`config.mk`:
```
export PLATFORM = asap7
export DESIGN_NAME = writeback_stage
export DESIGN_NICKNAME = d
export VERILOG_FILES = /design/src/rtl/wb_pkg.sv /design/src/rtl/wb_skid_fifo.sv /design/src/rtl/writeback_stage.sv
export SDC_FILE = /design/constraint.sdc
export NUM_CORES = 1
export LEC_CHECK = 0
export BUFFER_PORTS_ARGS = -buffer_cell BUFx4_ASAP7_75t_R
export CORE_ASPECT_RATIO = 1.25
export CORE_MARGIN = 1.2
export CORE_UTILIZATION = 35
export CORNER = TC
export DETAILED_ROUTE_END_ITERATION = 16
export PLACE_DENSITY = 0.65
export SLEW_MARGIN = 30
export SYNTH_ARGS = -nofsm -noshare
export SYNTH_HDL_FRONTEND = slang
export SYNTH_SLANG_ARGS = --single-unit
```
`constraint.sdc`:
```
# times in ps, capacitances in fF
create_clock -name clk -period 390 [get_ports clk]
set_input_delay 117 -clock clk [delete_from_list [all_inputs] [get_ports clk]]
set_output_delay 117 -clock clk [all_outputs]
set_load 2 [all_outputs]
```
`src/rtl/wb_pkg.sv`:
```
// Shared types for the writeback stage: FSM state encoding and the buffered entry layout.
package wb_pkg;

    // Entry data field is sized for the widest supported XLEN; narrower builds zero-extend.
    localparam int WB_MAX_XLEN = 64;

    typedef enum logic {
        IDLE      = 1'b0,
        LOAD_WAIT = 1'b1
    } wb_state_t;

    typedef struct packed {
        logic [4:0]             rd;
        logic [WB_MAX_XLEN-1:0] data;
        logic                   err;
    } wb_entry_t;

endpackage

```
`src/rtl/wb_skid_fifo.sv`:
```
// Two-entry FIFO decoupling result production from register-file acceptance.
module wb_skid_fifo #(
    parameter int WIDTH = 8
) (
    input  logic             clk,
    input  logic             rst_n,
    input  logic             push,
    input  logic [WIDTH-1:0] wdata,
    input  logic             pop,
    output logic [WIDTH-1:0] rdata,
    output logic [1:0]       count,
    output logic             empty
);

    logic [WIDTH-1:0] mem_q [2];
    logic             wr_ptr_q;
    logic             rd_ptr_q;
    logic [1:0]       count_q;

    always_ff @(posedge clk or negedge rst_n) begin
        if (!rst_n) begin
            for (int i = 0; i < 2; i++) begin
                mem_q[i] <= '0;
            end
            wr_ptr_q <= 1'b0;
            rd_ptr_q <= 1'b0;
            count_q  <= 2'd0;
        end else begin
            if (push) begin
                mem_q[wr_ptr_q] <= wdata;
                wr_ptr_q        <= ~wr_ptr_q;
            end
            if (pop) begin
                rd_ptr_q <= ~rd_ptr_q;
            end
            case ({push, pop})
                2'b10:   count_q <= count_q + 2'd1;
                2'b01:   count_q <= count_q - 2'd1;
                default: count_q <= count_q;
            endcase
        end
    end

    // Head reads as zero when empty so stale entries never leak onto the outputs.
    assign rdata = (count_q != 2'd0) ? mem_q[rd_ptr_q] : '0;
    assign count = count_q;
    assign empty = (count_q == 2'd0);

endmodule

```
`src/rtl/writeback_stage.sv`:
```
// Writeback stage: selects a pre-formatted result or waits for load data, then
// buffers {rd, data, err} in a 2-entry FIFO feeding the register file.
//
// state     | meaning
// IDLE      | accepting requests while the buffer has room
// LOAD_WAIT | load issued, waiting for mem_rvalid; no new requests
module writeback_stage
    import wb_pkg::*;
#(
    parameter int XLEN     = 32,
    parameter int NUM_SRC  = 4,
    parameter int LOAD_SRC = 3,
    parameter int SEL_W    = $clog2(NUM_SRC)
) (
    input  logic                    clk,
    input  logic                    rst_n,
    input  logic                    clk_enable,
    input  logic                    in_valid,
    output logic                    in_ready,
    input  logic [SEL_W-1:0]        in_sel,
    input  logic [4:0]              in_rd,
    input  logic [NUM_SRC*XLEN-1:0] in_src_data,
    input  logic                    mem_rvalid,
    input  logic [XLEN-1:0]         mem_rdata,
    input  logic                    mem_rerr,
    output logic                    wb_valid,
    input  logic                    wb_ready,
    output logic                    wb_we,
    output logic [4:0]              wb_rd,
    output logic [XLEN-1:0]         wb_data,
    output logic                    wb_err,
    output logic                    busy
);

    localparam int ENTRY_W = $bits(wb_entry_t);

    wb_state_t       state_q;
    wb_state_t       state_d;
    logic [4:0]      load_rd_q;
    logic [XLEN-1:0] sel_data;
    logic            sel_ok;
    logic            is_load;
    logic            accept;
    logic            push;
    logic            pop;
    wb_entry_t       push_entry;
    wb_entry_t       head;
    logic [1:0]      fifo_count;
    logic            fifo_empty;

    always_comb begin
        sel_data = '0;
        sel_ok   = 1'b0;
        for (int i = 0; i < NUM_SRC; i++) begin
            if (in_sel == SEL_W'(i)) begin
                sel_data = in_src_data[i*XLEN +: XLEN];
                sel_ok   = 1'b1;
            end
        end
    end

    assign is_load  = (in_sel == SEL_W'(LOAD_SRC));
    assign in_ready = clk_enable && (state_q == IDLE) && (fifo_count < 2'd2);
    assign accept   = in_valid && in_ready;

    always_comb begin
        state_d    = state_q;
        push       = 1'b0;
        push_entry = '0;
        case (state_q)
            IDLE: begin
                if (accept) begin
                    if (is_load) begin
                        state_d = LOAD_WAIT;
                    end else begin
                        push = 1'b1;
                        // Out-of-range selects retire as rd=0 so the write is suppressed.
                        push_entry.rd   = sel_ok ? in_rd : 5'd0;
                        push_entry.data = WB_MAX_XLEN'(sel_data);
                    end
                end
            end
            LOAD_WAIT: begin
                if (clk_enable && mem_rvalid) begin
                    push            = 1'b1;
                    push_entry.rd   = load_rd_q;
                    push_entry.data = WB_MAX_XLEN'(mem_rdata);
                    push_entry.err  = mem_rerr;
                    state_d         = IDLE;
                end
            end
            default: state_d = IDLE;
        endcase
    end

    always_ff @(posedge clk or negedge rst_n) begin
        if (!rst_n) begin
            state_q   <= IDLE;
            load_rd_q <= 5'd0;
        end else begin
            state_q <= state_d;
            if (accept && is_load) begin
                load_rd_q <= in_rd;
            end
        end
    end

    wb_skid_fifo #(
        .WIDTH (ENTRY_W)
    ) u_fifo (
        .clk   (clk),
        .rst_n (rst_n),
        .push  (push),
        .wdata (push_entry),
        .pop   (pop),
        .rdata (head),
        .count (fifo_count),
        .empty (fifo_empty)
    );

    generate
        if (XLEN < WB_MAX_XLEN) begin : g_pad
            logic unused_data_hi;
            assign unused_data_hi = ^head.data[WB_MAX_XLEN-1:XLEN];
        end
    endgenerate

    assign wb_valid = clk_enable && !fifo_empty;
    assign pop      = wb_valid && wb_ready;
    assign wb_rd    = head.rd;
    assign wb_data  = head.data[XLEN-1:0];
    assign wb_err   = head.err;
    assign wb_we    = wb_valid && (head.rd != 5'd0) && !head.err;
    assign busy     = (state_q == LOAD_WAIT) || !fifo_empty;

endmodule

```
==> summary.md <==
| Metric | Value |
|---|---|
| Ys flop type | `DFFASRHQNx1` |
| Initial drt markers | `246` |
| RSZ-0062 raised after global routing | `yes` |
| Worst Setup EP | `wb_we` |
| Vias in the first global route | `6,578` |
| Max incr delay on CP | `71 ps` |
| Unique masters post-synth | `22` |
| Failing checks | `setup timing` |
| Rel. slew slack | `55.3%` |
| Worst endpoint data arrival time | `298 ps` |
| Area share of the largest cell type after synthesis | `40.6%` |
| Syn Std Cell Area | `80.3 sq um` |
| GR Layer Usage M2 | `18.0%` |
| Internal power | `1.02 mW` |
| Clock share of power | `11.7%` |
| Total global routing overflow | `0` |
| PwrDens | `14,600 nW/um^2` |
| Crit end category | `output port` |
| Crit path from | `u_fifo.rd_ptr_q` |
| R2R Setup Slk | `73 ps` |
| Largest net degree at the start of global routing | `46` |
| GPL Wtd Cong | `0.535` |
| Root buffer cell | `BUFx4` |
| Clock Pin Slew Worst Setup and Hold Paths | `26 ps` |
| Placed cells | `952` |
| Final setup violation count | `29` |
| Filler cell count | `1,263` |
| DR pass1 iterations | `4` |
| Syn. warnings | `1` |
| Synth Area per Inst | `0.135 sq um` |
| Die Wd | `15.9 microns` |
| H-tree Lvls | `3` |
| CP max FO | `7` |
| Final worst setup slack | `-24.8 ps` |
| Clk_skew | `4.07 ps` |
| Leading area contributor after synthesis | `DFFASRHQNx1` |
| Max VDD drop | `0.00373 V` |
| Total Die Area | `308 sq um` |
| Final instance area | `109 sq um` |
| Hold crit path type | `in -> async` |
| NetSw | `573 uW` |
| Final hold vios | `0` |
| Sequential fraction of the synthesis area | `40.6%` |
| CP required | `273 ps` |
| FP Rows | `62` |
| Max-cap violation count | `0` |
| Post-CTS Hold Buffers | `0` |
| Clock sinks | `86` |
| Synthesized flop and latch total | `86` |
| Crit share post-route | `106%` |
| Hold slack | `59.5 ps` |
| Initial Util | `35.5%` |
| Setup CP Type | `reg -> out` |
| Total CTS buffers | `9` |
| I/O Pins | `216` |
| GRT Util Overall | `9.02%` |
| Worst R2R End | `u_fifo.mem_q[81]` |
| Core Region | `226 sq um` |
| Pleak | `80.4 nW` |
| Via density | `7.06` |
| Combinational share of power | `57.9%` |
| Post-synth ARST share | `100%` |
| Startpoint types | `flop` |
| DP HPWL | `1650 microns` |
| Post-layout minimum cycle time | `415 ps` |
| Antenna cell count | `0` |
| TritonCTS clock tree | `built` |
| Worst skew pair latency | `65 ps` |
| Layout cell share with drive strength beyond 1 | `37.3%` |
| Max Fclk | `2410 MHz` |
| CTS Buffer Depth | `2` |
| Wirelength per Cell | `2.39 microns` |
| Fin nets | `1,027` |
| Final wirelength | `2350 microns` |
| Top post-synthesis cells by area | `DFFASRHQNx1, AO221x1, AND3x1` |
| Vias after detailed routing | `6,934` |
| Die Y | `19.3 microns` |
| Layout Cells excl Fill | `982` |
| Remaining antenna violation count after routing | `0` |
| RR Startpoint | `u_fifo.count[1]` |
| First-pass GRT wire length | `3460 microns` |
| Cell count after synthesis | `595` |
| Most frequent cell after synthesis | `INVx1` |
| Fin. max-slew vios | `0` |
| M4 Use GR | `2.60%` |
| Busiest grt layer | `M3` |
| Drt drc | `0` |
| Worst path cell trace | `BUFx6f -> NAND2x1 -> OA211x2 -> OR5x1 -> AND3x1 -> BUFx4f` |
| M3 Usage GRT | `19.5%` |
| IO buf count | `183` |
| Layout area overhead | `35.7%` |
| Reg2Reg Depth | `5` |
| Status | `finished with violations` |
| Max stage delay cell, worst path | `DFFASRHQNx1` |
| Synth top cells by count | `INVx1, DFFASRHQNx1, AND3x1` |
| Reg power frac | `30.4%` |
| Placement Cell Area | `104 sq um` |
| Slew @ Worst Pin | `143 ps` |
| Sw Ratio | `35.9%` |
## through the flow
stage | setup TNS [ps] | setup WS [ps] | util (%) | total power, mW
CTS | -564 | -26.2 | 47.2 | 1.51
global route | -595 | -33.0 | 48.2 | 1.66
global placement | 0 | 28.4 | 45.9 | 1.30
floorplan | 0 | 25.8 | - | 1.05
finish | -288 | -24.8 | 48.2 | 1.60
detailed placement | 0 | 27.9 | 45.9 | 1.30
## power groups by stage
stage	Clock, mW	Combinational, mW	Sequential (mW)
4_1_cts	0.188	0.840	0.484
2_1_floorplan	0	0.569	0.486
5_1_grt	0.195	0.969	0.493
3_3_place_gp	0	0.811	0.489
3_5_place_dp	0	0.814	0.491
6_report	0.186	0.924	0.485
## area by class of cell
| cell class | count | area, sq um | share of cell area, % |
|---|---|---|---|
| Sequential cell | 86 | 32.6 | 29.9 |
| Multi-Input combinational cell | 361 | 39.1 | 35.8 |
| Timing Repair Buffer | 222 | 24.0 | 22.0 |
| Tie cell | 86 | 3.76 | 3.45 |
| Clock inverter | 1 | 0.0729 | 0.0669 |
| Inverter | 87 | 3.82 | 3.51 |
| Tap cell | 124 | 3.62 | 3.32 |
| Clock buffer | 15 | 2.03 | 1.86 |
## placed cells by master (no fill, tap or decap)
| cell type | Yosys | routed |
|---|---|---|
| OR5x1 | 1 | 1 |
| NOR2x1 | 7 | 7 |
| INVx3 | 0 | 1 |
| BUFx10 | 0 | 2 |
| AND2x2 | 35 | 35 |
| BUFx3 | 2 | 29 |
| INVx2 | 0 | 1 |
| NAND2x2 | 1 | 3 |
| NAND2x1 | 42 | 41 |
| TIEHIx1 | 1 | 86 |
| BUFx16f | 0 | 1 |
| AO221x1 | 64 | 64 |
| AND3x1 | 71 | 71 |
| BUFx8 | 0 | 6 |
| BUFx4 | 0 | 171 |
| OAI21x1 | 2 | 2 |
| AO21x1 | 41 | 41 |
| AOI21x1 | 2 | 2 |
| DFFASRHQNx1 | 86 | 86 |
| INVx1 | 87 | 86 |
| AND4x1 | 2 | 2 |
| XNOR2x2 | 3 | 3 |
| OR2x2 | 1 | 1 |
| AO32x1 | 7 | 7 |
| OA211x2 | 39 | 39 |
| BUFx6f | 7 | 24 |
| AO22x1 | 42 | 42 |
| BUFx4f | 0 | 2 |
| BUFx12f | 0 | 2 |
## worst max-delay path: cells and delay by family (launching register included)
| family | cells | cell delay [ps] |
|---|---|---|
| AND/OR/NAND/NOR | 3 | 77 |
| flip-flops | 1 | 71 |
| buffers and inverters | 2 | 47 |
| AO/OA/AOI/OAI | 1 | 38 |
## worst min path at each step
stage	to	slack, ps	cells after the start
global route	u_fifo.mem_q[100]	60	1
CTS	u_fifo.mem_q[30]	64	1
floorplan	u_fifo.mem_q[65]	68	2
detailed placement	u_fifo.mem_q[68]	70	2
global placement	u_fifo.mem_q[68]	70	2
finish	u_fifo.mem_q[28]	59	1
## timing repair
action	in CTS	in global routing
setup buffers	5	4
gates cloned	1	5
pin swaps	4	6
endpoints found under the setup margin	33	33
resized for setup	8	55
## flip-flops by register name, summed over array words and instances (netlist names)
register         flops
load_rd_q            5
u_fifo.count         2
u_fifo.rd_ptr_q      1
u_fifo.mem_q        76
u_fifo.wr_ptr_q      1
state_q              1
## kinds of logic after synthesis
family                 after synthesis  synth area share (%)
AO/OA/AOI/OAI                      197                  30.2
XOR/XNOR                             3                 0.599
buffers and inverters              148                  10.9
flip-flops                          86                  40.6
other                                1                0.0545
AND/OR/NAND/NOR                    160                  17.6
## per-layer routing
metal / vias to the layer above / wire length [microns]
M4: 131 / 245
M3: 506 / 1200
M1: 2568 / -
M2: 3729 / 761
M7: - / 0
M6: 0 / 0
M5: 0 / 140
(Power assumes the default switching activity.)
